--- src/rtl/tuple_reg_arbiter_if.sv ---
// Request bus for tuple_reg_arbiter: two requesters, each with
// valid/sel/value/lock driven by the master and ready returned by the arbiter.
interface tuple_reg_arbiter_if #(
    parameter int WIDTH = 8
);
    logic             req0_valid;
    logic             req0_sel;
    logic [WIDTH-1:0] req0_value;
    logic             req0_lock;
    logic             req0_ready;
    logic             req1_valid;
    logic             req1_sel;
    logic [WIDTH-1:0] req1_value;
    logic             req1_lock;
    logic             req1_ready;

    modport master (
        output req0_valid, req0_sel, req0_value, req0_lock,
        output req1_valid, req1_sel, req1_value, req1_lock,
        input  req0_ready, req1_ready
    );

    modport slave (
        input  req0_valid, req0_sel, req0_value, req0_lock,
        input  req1_valid, req1_sel, req1_value, req1_lock,
        output req0_ready, req1_ready
    );
endinterface

--- src/rtl/tuple_reg_arbiter.sv ---
// Two-requester arbiter guarding a register tuple (a0, a1) with optional
// exclusive locking. Ports: CLK, RESET (sync, active-high), bus (slave
// modport: per-requester valid/sel/value/lock in, ready out), O_a0/O_a1
// (registered fields), owner (one-hot lock holder), wr_count (accepted
// writes, wraps). Define TUPLE_ARB_ROUND_ROBIN_EN to break IDLE ties
// against the last granted requester; otherwise requester 0 wins ties.
module tuple_reg_arbiter #(
    parameter int               WIDTH   = 8,
    parameter logic [WIDTH-1:0] INIT_A0 = '0,
    parameter logic [WIDTH-1:0] INIT_A1 = '0
) (
    input  logic             CLK,
    input  logic             RESET,
    tuple_reg_arbiter_if.slave bus,
    output logic [WIDTH-1:0] O_a0,
    output logic [WIDTH-1:0] O_a1,
    output logic [1:0]       owner,
    output logic [7:0]       wr_count
);

    typedef enum logic [1:0] {
        IDLE  = 2'd0,
        LOCK0 = 2'd1,
        LOCK1 = 2'd2
    } state_t;

    state_t           state_q, state_d;
    logic [WIDTH-1:0] a0_q, a0_d;
    logic [WIDTH-1:0] a1_q, a1_d;
    logic [1:0]       owner_q, owner_d;
    logic [7:0]       wr_count_q, wr_count_d;
    // 1 = requester 1 was granted last; reset value makes 0 win first tie
    logic             last_q, last_d;

    logic rdy0, rdy1;
    logic tie_to1;
    logic xfer0, xfer1;

    always_comb begin
`ifdef TUPLE_ARB_ROUND_ROBIN_EN
        tie_to1 = ~last_q;
`else
        tie_to1 = 1'b0;
`endif
        rdy0 = 1'b0;
        rdy1 = 1'b0;
        if (!RESET) begin
            case (state_q)
                IDLE: begin
                    if (bus.req0_valid && bus.req1_valid) begin
                        rdy0 = ~tie_to1;
                        rdy1 = tie_to1;
                    end else begin
                        rdy0 = bus.req0_valid;
                        rdy1 = bus.req1_valid;
                    end
                end
                LOCK0:   rdy0 = 1'b1;
                LOCK1:   rdy1 = 1'b1;
                default: ;
            endcase
        end
    end

    assign bus.req0_ready = rdy0;
    assign bus.req1_ready = rdy1;

    assign xfer0 = bus.req0_valid & rdy0;
    assign xfer1 = bus.req1_valid & rdy1;

    always_comb begin
        state_d    = state_q;
        a0_d       = a0_q;
        a1_d       = a1_q;
        wr_count_d = wr_count_q;
        last_d     = last_q;
        if (xfer0) begin
            if (bus.req0_sel) a0_d = bus.req0_value;
            else              a1_d = bus.req0_value;
            wr_count_d = wr_count_q + 8'd1;
            last_d     = 1'b0;
            state_d    = bus.req0_lock ? LOCK0 : IDLE;
        end else if (xfer1) begin
            if (bus.req1_sel) a0_d = bus.req1_value;
            else              a1_d = bus.req1_value;
            wr_count_d = wr_count_q + 8'd1;
            last_d     = 1'b1;
            state_d    = bus.req1_lock ? LOCK1 : IDLE;
        end else begin
            // holder idle: keep lock only while it still asks for it
            case (state_q)
                LOCK0:   if (!bus.req0_lock) state_d = IDLE;
                LOCK1:   if (!bus.req1_lock) state_d = IDLE;
                default: ;
            endcase
        end
        case (state_d)
            LOCK0:   owner_d = 2'b01;
            LOCK1:   owner_d = 2'b10;
            default: owner_d = 2'b00;
        endcase
    end

    always_ff @(posedge CLK) begin
        if (RESET) begin
            state_q    <= IDLE;
            a0_q       <= INIT_A0;
            a1_q       <= INIT_A1;
            owner_q    <= 2'b00;
            wr_count_q <= 8'd0;
            last_q     <= 1'b1;
        end else begin
            state_q    <= state_d;
            a0_q       <= a0_d;
            a1_q       <= a1_d;
            owner_q    <= owner_d;
            wr_count_q <= wr_count_d;
            last_q     <= last_d;
        end
    end

    assign O_a0     = a0_q;
    assign O_a1     = a1_q;
    assign owner    = owner_q;
    assign wr_count = wr_count_q;

endmodule

--- src/flat_wrapper.sv ---
// flat-port wrapper written by rule: the top's interface ports become plain ports
module tuple_reg_arbiter_flat 
#(
    parameter int               WIDTH   = 8,
    parameter logic [WIDTH-1:0] INIT_A0 = '0,
    parameter logic [WIDTH-1:0] INIT_A1 = '0
)
  (CLK, RESET, O_a0, O_a1, owner, wr_count, bus_req0_valid, bus_req0_sel, bus_req0_value, bus_req0_lock, bus_req1_valid, bus_req1_sel, bus_req1_value, bus_req1_lock, bus_req0_ready, bus_req1_ready);
  tuple_reg_arbiter_if #(.WIDTH(WIDTH)) bus_i ();
  input  logic CLK;
  input  logic RESET;
  output logic [WIDTH-1:0] O_a0;
  output logic [WIDTH-1:0] O_a1;
  output logic [1:0] owner;
  output logic [7:0] wr_count;
  input wire logic [$bits(bus_i.req0_valid)-1:0] bus_req0_valid;
  input wire logic [$bits(bus_i.req0_sel)-1:0] bus_req0_sel;
  input wire logic [$bits(bus_i.req0_value)-1:0] bus_req0_value;
  input wire logic [$bits(bus_i.req0_lock)-1:0] bus_req0_lock;
  input wire logic [$bits(bus_i.req1_valid)-1:0] bus_req1_valid;
  input wire logic [$bits(bus_i.req1_sel)-1:0] bus_req1_sel;
  input wire logic [$bits(bus_i.req1_value)-1:0] bus_req1_value;
  input wire logic [$bits(bus_i.req1_lock)-1:0] bus_req1_lock;
  output wire logic [$bits(bus_i.req0_ready)-1:0] bus_req0_ready;
  output wire logic [$bits(bus_i.req1_ready)-1:0] bus_req1_ready;
  assign bus_i.req0_valid = bus_req0_valid;
  assign bus_i.req0_sel = bus_req0_sel;
  assign bus_i.req0_value = bus_req0_value;
  assign bus_i.req0_lock = bus_req0_lock;
  assign bus_i.req1_valid = bus_req1_valid;
  assign bus_i.req1_sel = bus_req1_sel;
  assign bus_i.req1_value = bus_req1_value;
  assign bus_i.req1_lock = bus_req1_lock;
  assign bus_req0_ready = bus_i.req0_ready;
  assign bus_req1_ready = bus_i.req1_ready;
  tuple_reg_arbiter #(.WIDTH(WIDTH), .INIT_A0(INIT_A0), .INIT_A1(INIT_A1)) u_core (.CLK(CLK), .RESET(RESET), .bus(bus_i), .O_a0(O_a0), .O_a1(O_a1), .owner(owner), .wr_count(wr_count));
endmodule
--- config.mk ---
export PLATFORM = ihp-sg13g2
export DESIGN_NAME = tuple_reg_arbiter_flat
export DESIGN_NICKNAME = d
export VERILOG_FILES = /design/src/rtl/tuple_reg_arbiter_if.sv /design/src/rtl/tuple_reg_arbiter.sv /design/src/flat_wrapper.sv
export SDC_FILE = /design/constraint.sdc
export NUM_CORES = 1
export LEC_CHECK = 0
export ABC_CLOCK_PERIOD_IN_PS = 1140
export BUFFER_PORTS_ARGS = -buffer_cell sg13g2_buf_2
export CAP_MARGIN = 20
export CELL_PAD_IN_SITES_DETAIL_PLACEMENT = 1
export CELL_PAD_IN_SITES_GLOBAL_PLACEMENT = 1
export CORE_MARGIN = 30
export CORE_UTILIZATION = 39
export CTS_CLUSTER_DIAMETER = 200
export CTS_CLUSTER_SIZE = 6
export DETAILED_ROUTE_END_ITERATION = 8
export GPL_TIMING_DRIVEN = 0
export MAX_ROUTING_LAYER = Metal4
export PLACE_DENSITY_LB_ADDON = 0.12
export SYNTH_ARGS = -nofsm -noshare
export SYNTH_HDL_FRONTEND = slang
export SYNTH_SLANG_ARGS = --single-unit
export TNS_END_PERCENT = 10
--- constraint.sdc ---
create_clock -name CLK -period 1.14 [get_ports CLK]
set_input_delay 0.228 -clock CLK [delete_from_list [all_inputs] [get_ports CLK]]
set_output_delay 0.228 -clock CLK [all_outputs]
set_load 0.02 [all_outputs]
## Yosys cells after proc, flatten, opt, wreduce, memory -nomap -nowiden

Cells that the tools add are included.

- Register bits: 28
- Bits in latches: 0
- Memory bits (writable): 0
- Memory bits (read-only): 0
- Bits of input ports: 24
- Output and inout bits: 28
- Word-level logic and storage cells: 45
- Memories: 0

- Add/sub/neg operators: 1
- Multipliers: 0
- Div/mod/pow operators: 0
- Magnitude comparators: 0
- Equal/unequal tests: 7
- Shift operators: 0
- Muxes and demuxes: 24
- Bitwise logic cells: 2
- Reductions and logical operators: 6

Operators by type and width:

| cell | count |
|---|---|
| $mux W8 | 10 |
| $mux W2 | 5 |
| $add A8 B1 Y8 const B | 1 |
| $pmux W2 S2 | 2 |
| $reduce_and A3 Y1 | 2 |
| $mux W1 | 5 |
| $eq A2 B1 Y1 const B | 2 |
| $eq A2 B2 Y1 const B | 2 |
| $ne A2 B2 Y1 const B | 2 |
| $pmux W1 S2 | 2 |
| $reduce_bool A2 Y1 | 2 |
| $and A1 B1 Y1 | 2 |
| $logic_not A2 Y1 | 1 |
| $ne A2 B1 Y1 const B | 1 |
| $logic_and A1 B1 Y1 | 1 |

## Depth between registers and ports, before layout

Gate-level depths: netlist of the first run.

- Word-level depth: 9
- Mapped depth: 7
- Gate-level depth less buffers: 4

## Worst setup path before layout of the first run

Ideal clock, no wire load.

- Kind: input to register
- From: input bus_req0_valid
- To: register u_core.wr_count_q[2] (netlist: u_core.wr_count[2])
- Setup time: 0.122 ns
- Data arrival time: 0.843 ns
- Data required time: 1.018 ns
- Slack: 0.175 ns
- Stages on the path: 5
- Buffers on the path: 1
- Cells stage by stage: buf_4 > nor2b_1 > o21ai_1 > nor2_1 > mux2_1

- Word-level cells in the longest chain between the ends: 6
- Elaborated cells between the ends (all ways): 11
- Those cells by class: mux: 7; bitwise: 2; reduce/logical: 2

RTL lines:

| what | RTL line | RTL |
|---|---|---|
| start: declaration | flat_wrapper.sv:16 | `input wire logic [$bits(bus_i.req0_valid)-1:0] bus_req0_valid;` |
| $logic_and A1 B1 Y1 | tuple_reg_arbiter.sv:50 | `if (bus.req0_valid && bus.req1_valid) begin` |
| $mux W1 | tuple_reg_arbiter.sv:50 |  |
| $pmux W1 S2 | tuple_reg_arbiter.sv:48 | `case (state_q)` |
| $mux W1 | tuple_reg_arbiter.sv:47 | `if (!RESET) begin` |
| $and A1 B1 Y1, on equally long branches | tuple_reg_arbiter.sv:68, tuple_reg_arbiter.sv:69 |  |
| $mux W8 or $reduce_bool A2 Y1 (tied branches) | n/a |  |
| end signal: assignment | tuple_reg_arbiter.sv:117 | `wr_count_q <= wr_count_d;` |
| end: declaration | tuple_reg_arbiter.sv:31 | `logic [7:0] wr_count_q, wr_count_d;` |

Several ways; a longest one is shown, not always the timed one.
A chain may end at the register's enable or synchronous reset.

## Worst setup path after layout of the first run

- From: register u_core.state_q[1]
- To: register u_core.a0_q[7] (netlist: u_core.O_a0[7])

- Word-level cells in the longest chain between the ends: 6
- Elaborated cells between the ends (all ways): 14
- Those cells by class: eq/ne: 3; mux: 5; bitwise: 2; reduce/logical: 4

RTL lines:

| what | RTL line | RTL |
|---|---|---|
| start: declaration | tuple_reg_arbiter.sv:27 | `state_t state_q, state_d;` |
| start signal: assignment | tuple_reg_arbiter.sv:113 | `state_q <= state_d;` |
| $eq A2 B1 Y1 (tied with other cells) | tuple_reg_arbiter.sv:48 |  |
| $pmux W1 S2 | tuple_reg_arbiter.sv:48 |  |
| $mux W1 | tuple_reg_arbiter.sv:47 |  |
| $and A1 B1 Y1, on equally long branches | tuple_reg_arbiter.sv:68, tuple_reg_arbiter.sv:69 |  |
| $ne A2 B2 Y1 (no line) or $reduce_bool A2 Y1 (tied branches) | n/a |  |
| $reduce_and A3 Y1 (no line) | n/a |  |
| end signal: assignment | tuple_reg_arbiter.sv:107 | `a0_q <= INIT_A0;` |
| end signal: assignment | tuple_reg_arbiter.sv:114 | `a0_q <= a0_d;` |
| end: declaration | tuple_reg_arbiter.sv:28 | `logic [WIDTH-1:0] a0_q, a0_d;` |

Several ways; a longest one is shown, not always the timed one.

==> impl_metrics.tcl, run 1 <==
set metrics [dict create \
    status "finished clean" \
    final_hold_viol_count 0 \
    rsz0062_at_grt "true" \
    required_ps 1210 \
    start_util_pct 41.0 \
    ys_seq_area_share_pct 51.0 \
    path_clk_slew_ps 50 \
    cts_tree "built" \
    dp_cells 256 \
    drive_gt1_share_pct 26.5 \
    port_buffers 50 \
    hold_class "primary input to flip-flop" \
    clk_latency_ps 200 \
    p_leak_uw 0.179 \
    fill_cells 484 \
    nNetsFinal 286 \
    slew-limit-headroom_pct 87.8 \
    grt_max_degree 9 \
    dieArea_um2 20500 \
    grt_usage_pct 6.12 \
    die_w_um 143 \
    final_area_um2 3520 \
    vias 1333 \
    synth_cell_types 26 \
    utilization_pct 53.7 \
    p_per_area_nw_per_um2 596 \
    swShare_pct 19.5 \
    end_kind "flip-flop" \
    holdWs_ps 214 \
    die_y_um 143 \
    num_rows 21 \
    power.switching_uw 408 \
    area_growth_syn_to_layout_pct 30.8 \
    ys_warn_count 1 \
    core_area_um2 6550 \
    cts-htree-levels 2 \
    finalClockSkew_ps 3.46 \
    antenna_found_initial 0 \
    drt_iter0_drc 61 \
    io_pins 52 \
    worstSetupStartpointType "flip-flop" \
    drcViolationCount 0 \
    finalSetupViolations 0 \
    drt_pass1_iterations 3 \
    maxSlewViolCount 0 \
    grt_pass1_vias 1521 \
    vias_per_cell 5.13 \
    syn-cell-area_um2 2690 \
    wl_per_cell_um 25.4 \
    seq_power_share_pct 68.0 \
    drv_cap 0 \
    grt_first_pass_wirelength_um 9880 \
    grt-ovfl-total 0 \
    hold_buffers 0 \
    layout.cells.non_filler 260 \
    synthCells 173 \
    reg2reg_slack_ps 50 \
    cts_inserted_buffers 5 \
    power_frac_comb_pct 14.2 \
    dpl.hpwl_um 5510 \
    cts_setup_buffers 0 \
    ctsRootBufferMaster "buf_4" \
    drv_fanout 0 \
    syn_area_per_cell_um2 15.5 \
    min_period_ps 1090 \
    ir_drop_mv 2.89 \
    antenna_cells 0 \
    ys_ff_latch 28 \
    final.setup.tns_ps 0 \
    gp_congestion 0.610 \
    ant_nets 0 \
    worstPathArrival_ps 1160 \
    tightestPinTransition_ps 307 \
    drt_wl_total_um 6620 \
    p_int_uw 1690 \
    path_class "flip-flop to flip-flop" \
    clockBufferDepth 2 \
    path_max_fanout 8 \
    pwr-share-clk_pct 17.8 \
    tapCellCount 0 \
    period_share_pct 95.7 \
    cts.sinks 28 \
    post_dp_cell_area_um2 3380 \
    max_freq_ghz 0.916 \
]
metal layers:
metal	part of all wire (%)	track usage (%)	vias to the layer above	wire length, um
Metal3	45	7.22	0	2970
Metal4	0	0	0	0
Metal1	-	-	750	-
Metal5	0	-	-	0
Metal2	55	10.8	583	3650
cell families after synthesis:
| logic type | Yosys count | share of synthesized area, % |
|---|---|---|
| AO/OA/AOI/OAI | 52 | 18.3 |
| XOR/XNOR | 3 | 1.62 |
| buffers and inverters | 29 | 7.69 |
| flip-flops | 28 | 51.0 |
| multiplexers | 4 | 2.70 |
| other | 1 | 0.270 |
| AND/OR/NAND/NOR | 56 | 18.4 |
critical path, stage by stage, from the launching register on:
cell and delay (ps):
dfrbpq_1 190, buf_8 80, buf_8 80, nand2b_2 150, buf_8 110, and3_1 100
a21oi_2 150, a221oi_1 110
power by group through the flow:
| stage | combinational (uW) | clock [uW] | sequential [uW] |
|---|---|---|---|
| detailed placement | 291 | 0 | 1440 |
| global placement | 283 | 0 | 1440 |
| finish | 298 | 372 | 1420 |
| global route | 335 | 404 | 1430 |
| CTS | 300 | 383 | 1430 |
| floorplan | 131 | 0 | 1470 |
worst paths after layout:
check	cells after the start	endpoint	from
worst max-delay path	7	u_core.O_a0[7]	u_core.state_q[1]
worst min-delay path	3	u_core.O_a0[7]	bus_req1_value[7]
worst max register to register	7	u_core.O_a0[7]	u_core.state_q[1]
worst min register to register	2	u_core.O_a0[6]	u_core.O_a0[6]
cell type report:
| class | instances | area (um^2) | area share, % |
|---|---|---|---|
| Inverter | 20 | 109 | 3.09 |
| Timing Repair Buffer | 56 | 539 | 15.3 |
| Sequential cell | 28 | 1370 | 39.0 |
| Multi-Input combinational cell | 115 | 1120 | 31.9 |
| Tie cell | 28 | 203 | 5.78 |
| Buffer | 8 | 99.8 | 2.84 |
| Clock buffer | 5 | 72.6 | 2.06 |
metrics by stage:
step	worst slack [ps]	power [uW]
CTS	10.3	2110
global route	-10.9	2170
global placement	-10.3	1730
floorplan	175	1610
finish	48.6	2100
detailed placement	-219	1740
synthesized netlist by cell type:
cell      number  area share, %
o21ai_1       16            5.4
dfrbpq_1      28             51
nor2_2         1           0.40
tiehi          1           0.27
nand4_1        2           0.81
nand3_1        3            1.0
buf_8          1           0.88
a21oi_2        2            1.1
nand3b_1       3            1.4
nor2_1        17            4.6
a221oi_1       1           0.54
nand2b_1       3            1.0
xnor2_1        3            1.6
nand2_1        2           0.54
buf_2          1           0.34
nor4_1         1           0.40
nor2b_1       15            5.1
buf_1          5            1.3
a21o_1         1           0.47
a21oi_1       32             11
mux2_1         4            2.7
inv_1         20            4.0
and3_1         1           0.47
and2_1         1           0.34
nor3_1         7            2.4
buf_4          2            1.1
layout by cell type, fill, tap and decap left out, types with 2 or more instances in the layout:
cell type,netlist,final
buf_2,1,52
a21oi_1,32,32
dfrbpq_1,28,28
tiehi,1,28
inv_1,20,20
nor2_1,17,17
o21ai_1,16,16
nor2b_1,15,14
buf_4,2,7
nor3_1,7,7
buf_1,5,6
buf_8,1,4
mux2_1,4,4
nand3_1,3,3
nand3b_1,3,3
xnor2_1,3,3
a21oi_2,2,2
nand2b_1,3,2
nand2_1,2,2
nand4_1,2,2
flip-flops by register name, indices dropped and copies added, names as in the netlist:
| signal | cells |
|---|---|
| u_core.O_a0 | 8 |
| u_core.O_a1 | 8 |
| u_core.wr_count | 8 |
| u_core.owner | 2 |
| u_core.state_q | 2 |
what timing repair did:
item,CTS,global route
resized for setup,8,7
endpoints found under the setup margin,19,20
pin swaps,1,3
Note: power is estimated with default switching activity, not from simulation.
==> run 2: changes to the inputs <==
--- a/config.mk
+++ b/config.mk
@@ -6,15 +6,16 @@
 export NUM_CORES = 1
 export LEC_CHECK = 0
 export ABC_CLOCK_PERIOD_IN_PS = 1140
-export BUFFER_PORTS_ARGS = -buffer_cell sg13g2_buf_2
 export CAP_MARGIN = 20
 export CELL_PAD_IN_SITES_DETAIL_PLACEMENT = 1
 export CELL_PAD_IN_SITES_GLOBAL_PLACEMENT = 1
 export CORE_MARGIN = 30
-export CORE_UTILIZATION = 39
+export CORE_UTILIZATION = 47
+export CTS_BUF_LIST = sg13g2_buf_4 sg13g2_buf_8 sg13g2_buf_16
 export CTS_CLUSTER_DIAMETER = 200
 export CTS_CLUSTER_SIZE = 6
 export DETAILED_ROUTE_END_ITERATION = 8
+export DONT_BUFFER_PORTS = 1
 export GPL_TIMING_DRIVEN = 0
 export MAX_ROUTING_LAYER = Metal4
 export PLACE_DENSITY_LB_ADDON = 0.12
==> run 2 against run 1 <==
Effect of this change:
- largest cell class unchanged
- clock-buffer cell count did not move
- clock power fell by 3%
- routed wire length grew 0.20%
- register-to-register slack about the same
- fmax is 0.81% higher
- critical path depth increased by 1
- critical path type unchanged
- utilization is 3.2 points higher
- flip-flop and latch count is the same
- cell count fell by 18%
- setup slack improved by 8.8 ps
==> impl_metrics.tcl, run 2 (synthesized netlist as in run 1, its figures left out) <==
set metrics [dict create \
    status "finished clean" \
    min_period_ps 1080 \
    p_int_uw 1640 \
    antenna_found_initial 0 \
    wl_per_cell_um 31.1 \
    cts_tree "built" \
    dpl.hpwl_um 5470 \
    setup_slack_ps 57.4 \
    p_leak_uw 0.138 \
    final_common_cell "a21oi_1" \
    io_pins 52 \
    p_per_area_nw_per_um2 656 \
    num_rows 19 \
    port_buffers 0 \
    worstSetupStartpointType "flip-flop" \
    power_frac_comb_pct 9.2 \
    clockBufferDepth 2 \
    layout.cells.non_filler 213 \
    die_w_um 136 \
    max_freq_ghz 0.924 \
    grt-ovfl-total 0 \
    grt_max_degree 9 \
    grt_first_pass_wirelength_um 9850 \
    pwr-share-clk_pct 17.9 \
    die_y_um 136 \
    vias_per_cell 5.85 \
    dp_cells 206 \
    rsz0062_at_grt "true" \
    maxSlewViolCount 0 \
    metal3_usage_pct 7.03 \
    tapCellCount 0 \
    ctsRootBufferMaster "buf_4" \
    worstPathArrival_ps 1140 \
    power.switching_uw 381 \
    finalSetupViolations 0 \
    slew-limit-headroom_pct 87.6 \
    grtUsagemetal2_pct 13.7 \
    end_kind "flip-flop" \
    required_ps 1190 \
    hold_buffers 0 \
    clk_latency_ps 190 \
    gp_congestion 0.628 \
    drt_wl_total_um 6630 \
    drv_fanout 0 \
    top_usage_layer "Metal2" \
    swShare_pct 18.9 \
    hold_class "primary input to flip-flop" \
    final_hold_viol_count 0 \
    ant_nets 0 \
    cts-htree-levels 2 \
    dieArea_um2 18400 \
    cts.sinks 28 \
    ir_drop_mv 5.57 \
    path_clk_slew_ps 50 \
    path_class "flip-flop to flip-flop" \
    period_share_pct 95.0 \
    finalClockSkew_ps 3.45 \
    antenna_cells 0 \
    vias 1245 \
    drive_gt1_share_pct 8.92 \
    drcViolationCount 0 \
    utilization_pct 56.9 \
    drv_cap 0 \
    seq_power_share_pct 72.9 \
    drt_pass1_iterations 4 \
    nNetsFinal 239 \
    grt_pass1_vias 1338 \
    start_util_pct 49.7 \
    tightestPinTransition_ps 311 \
    grt_usage_pct 6.92 \
    cts_inserted_buffers 5 \
    pre_cts_slack_ps -219 \
    final_cell_mix "a21oi_1, tiehi, dfrbpq_1" \
    path_max_fanout 8 \
    area_growth_syn_to_layout_pct 14.5 \
    core_area_um2 5410 \
    grt_util_metal4_pct 0 \
    drt_iter0_drc 56 \
]
## run 2: final timing paths
kind / cells after the start / slack (ps) / startpoint / to
max: 8 / 60 / u_core.state_q[1] / u_core.O_a1[7]
min: 2 / 150 / bus_req1_value[7] / u_core.O_a0[7]
max reg2reg: 8 / 60 / u_core.state_q[1] / u_core.O_a1[7]
min reg2reg: 2 / 360 / u_core.O_a1[1] / u_core.O_a1[1]
## run 2: what timing repair did
item / CTS / global route
gates resized for setup: 9 / 5
setup buffers: 0 / 3
pin swaps: 1 / 6
hold endpoints to repair: 0 / 0
endpoints found under the setup margin: 20 / 20
## run 2: per-stage QoR
step                      cell area (um^2)  power (uW)  setup TNS [ps]  hold WS, ps
after floorplan                       2880        1610               0          324
after global placement                2880        1650               0          343
after detailed placement              2930        1660           -3210          349
after CTS                             3050        2040               0          138
after global routing                  3080        2100           -60.0          151
final                                 3080        2020               0          149
## run 2: per-layer routing
| metal | part of all wire, % | wire length, um | vias to the layer above |
|---|---|---|---|
| Metal5 | 0 | 0 | - |
| Metal4 | 3.4 | 228 | 0 |
| Metal3 | 39 | 2580 | 25 |
| Metal2 | 58 | 3820 | 568 |
| Metal1 | - | - | 652 |
## run 2: power by group through the flow
| stage | Clock (uW) | Combinational (uW) | Sequential [uW] |
|---|---|---|---|
| after floorplan | 0 | 131 | 1470 |
| after global placement | 0 | 157 | 1490 |
| after detailed placement | 0 | 171 | 1490 |
| after CTS | 378 | 182 | 1480 |
| after global routing | 406 | 211 | 1480 |
| final | 360 | 186 | 1470 |
## run 2: critical path, stage by stage (launching register included)
cell,delay (ps)
dfrbpq_2,190
buf_8,70
buf_8,80
nand2b_2,140
buf_8,100
nand3b_1,50
buf_4,120
nor2_1,50
nor4_1,130
## run 2: cell type report
class	count	area (um^2)
Buffer	8	96.2
Clock buffer	5	72.6
Fill cell	377	2330
Inverter	20	109
Multi-Input combinational cell	115	1130
Sequential cell	28	1370
Tie cell	28	203
Timing Repair Buffer	9	98.0
==> run 3: changes to the inputs <==
--- a/config.mk
+++ b/config.mk
@@ -5,6 +5,7 @@
 export SDC_FILE = /design/constraint.sdc
 export NUM_CORES = 1
 export LEC_CHECK = 0
+export ABC_AREA = 1
 export ABC_CLOCK_PERIOD_IN_PS = 1140
 export CAP_MARGIN = 20
 export CELL_PAD_IN_SITES_DETAIL_PLACEMENT = 1
@@ -22,4 +23,4 @@
 export SYNTH_ARGS = -nofsm -noshare
 export SYNTH_HDL_FRONTEND = slang
 export SYNTH_SLANG_ARGS = --single-unit
-export TNS_END_PERCENT = 10
+export TNS_END_PERCENT = 50
==> run 3 against run 2 <==
Effect of this change:
- the flow now finishes with violations (negative setup slack)
- design area increased by 6.4%
- fmax shrank 8.4%
- routed wire length increased by 1.0%
- synthesized area is 4.0% lower
- clock-buffer cell count did not move
- non-clock buffer count grew 13
- register-to-register slack got worse by 99 ps
- sequential power barely moved
- synthesized cell count fell by 4.6%
- cell count rose by 3.3%
==> impl_metrics.tcl, run 3 <==
set metrics [dict create \
    ys.flop_type "dfrbpq_1" \
    ys_seq_area_share_pct 53.1 \
    dpl.hpwl_um 5340 \
    p_leak_uw 0.120 \
    synth_top_area_cell "dfrbpq_1" \
    synth_mux_area_share_pct 2.11 \
    antenna_cells 0 \
    io_pins 52 \
    synth_cell_types 23 \
    wl_per_cell_um 30.4 \
    grt_max_degree 9 \
    num_rows 19 \
    syn-cell-area_um2 2580 \
    core_area_um2 5270 \
    grt_pass1_vias 1318 \
    final.setup.tns_ps -226 \
    dieArea_um2 18000 \
    gp_congestion 0.652 \
    drv_fanout 0 \
    drt_iter0_drc 44 \
    drcViolationCount 0 \
    end_kind "flip-flop" \
    status "finished with violations" \
    port_buffers 0 \
    grt_first_pass_wirelength_um 9820 \
    synth.most_common_cell "dfrbpq_1" \
    required_ps 1210 \
    ys_warn_count 1 \
    finalSetupViolations 11 \
    start_util_pct 49.0 \
    vias_per_cell 5.64 \
    syn_area_per_cell_um2 15.6 \
    fin_total_pwr_uw 2040 \
    die_w_um 134 \
    grt-ovfl-total 0 \
    tightestPinTransition_ps 254 \
    nNetsFinal 246 \
    ctsRootBufferMaster "buf_4" \
    worstPathArrival_ps 1260 \
    grt_usage_pct 6.94 \
    drt_wl_total_um 6700 \
    holdCritStartpoint "RESET" \
    slew-limit-headroom_pct 89.9 \
    synthCells 165 \
    path_clk_slew_ps 50 \
    final_area_um2 3270 \
    final_hold_viol_count 0 \
    finalClockSkew_ps 9.18 \
    cts.sinks 28 \
    cts_tree "built" \
    period_share_pct 104 \
    synth-compound-area-share_pct 10.6 \
    cts-htree-levels 2 \
    drive_gt1_share_pct 22.3 \
    timing.rr.start "u_core.state_q[1]" \
    dp_cells 200 \
    ys_ff_latch 28 \
    layout.cells.non_filler 220 \
    p_per_area_nw_per_um2 624 \
    hold_buffers 0 \
    tapCellCount 0 \
    clockBufferDepth 2 \
    setup_slack_ps -42.0 \
    path_class "flip-flop to flip-flop" \
    yosys.area_share.simple_pct 26.6 \
    synthXorXnorAreaFrac_pct 1.12 \
    rsz0062_at_grt "true" \
    post_dp_cell_area_um2 2840 \
    synth_comb_area_leader "simple AND/OR/NAND/NOR gates" \
    final_cell_mix "tiehi, dfrbpq_1, a21oi_1" \
    hold_class "primary input to flip-flop" \
    synthTopCellsByCount "dfrbpq_1, a21oi_1, nor3_1" \
    drt_pass1_iterations 4 \
    maxSlewViolCount 0 \
    min_period_ps 1180 \
    die_y_um 134 \
    antenna_found_initial 0 \
    max_freq_ghz 0.846 \
    synth_area_leaders "dfrbpq_1, a21oi_1, nor3_1" \
    worstSetupStartpointType "flip-flop" \
    startpoint "u_core.state_q[1]" \
    synth.top_cell.area_share_pct 53.1 \
    cts_inserted_buffers 5 \
    path_max_fanout 5 \
    drv_cap 0 \
    area_growth_syn_to_layout_pct 26.8 \
    final_common_cell "tiehi" \
    failed_checks "negative setup slack" \
    clk_latency_ps 190 \
    ant_nets 0 \
    vias 1241 \
    ir_drop_mv 8.77 \
]
==> run 3: cell count changes in the layout (fill, tap and decap cells not counted), sizes merged, moves of 6 or more <==
cell   change
nand2     +18
nor3      +14
buf       +13
a21oi     -12
o21ai      -9
inv        -6
==> run 3: final cells by class <==
cell class,instances,area (um^2)
Clock buffer,5,72.6
Tie cell,28,203
Buffer,7,70.8
Multi-Input combinational cell,115,1170
Sequential cell,28,1370
Timing Repair Buffer,23,292
Fill cell,348,2000
Inverter,14,90.7
==> run 3: final timing paths <==
kind	to	slack [ps]	cells after the start
worst max-delay path	u_core.O_a1[2]	-40	10
worst min-delay path	u_core.O_a1[0]	200	2
worst max register to register	u_core.O_a1[2]	-40	10
worst min register to register	u_core.O_a0[6]	360	2
==> run 3: logic make-up (layout without fill, tap and decap cells) <==
logic type,Yosys count,count (layout)
AOI/OAI and AO/OA,30,30
xor gates and xnor gates,2,2
buffers and inverters,21,49
DFF,28,28
muxes,3,3
other,1,28
and+or+nand+nor,80,80
==> run 3: per-stage QoR <==
stage | hold WS, ps | worst slack (ps) | utilization [%]
4_1_cts | 191 | -4.00 | 58.8
5_1_grt | 188 | -103 | 62.1
2_1_floorplan | 325 | 86.9 | -
6_report | 198 | -42.0 | 62.1
3_5_place_dp | 356 | -541 | 53.8
3_3_place_gp | 350 | -77.3 | 52.7
==> run 3: power by group <==
part	total, uW	internal (uW)	switching [uW]
registers	1440	1380	52.4
clock network	359	162	196
logic	248	114	133
total	2040	1660	382
==> run 3: worst max-delay path, cell delays in order (launching register included) <==
cell and delay (ps):
dfrbpq_2 200, nor2_2 80, nand2_2 100, o21ai_1 120, buf_4 130, buf_16 80, inv_8 30, buf_16 70
buf_1 120, a21oi_1 110, nor3_2 60
==> run 3: layer usage <==
layer	routed length, um	GRT usage, %	part of all wire [%]
Metal2	3780	13.1	56
Metal3	2790	7.54	42
Metal4	119	0	1.8
Metal5	0	-	0
==> run 3: timing repair <==
action                     4_1_cts  5_1_grt
resized for setup               22       23
pin swaps                       11        9
setup endpoints to repair       21       23
setup buffers                   10        5
cloned                           0        0
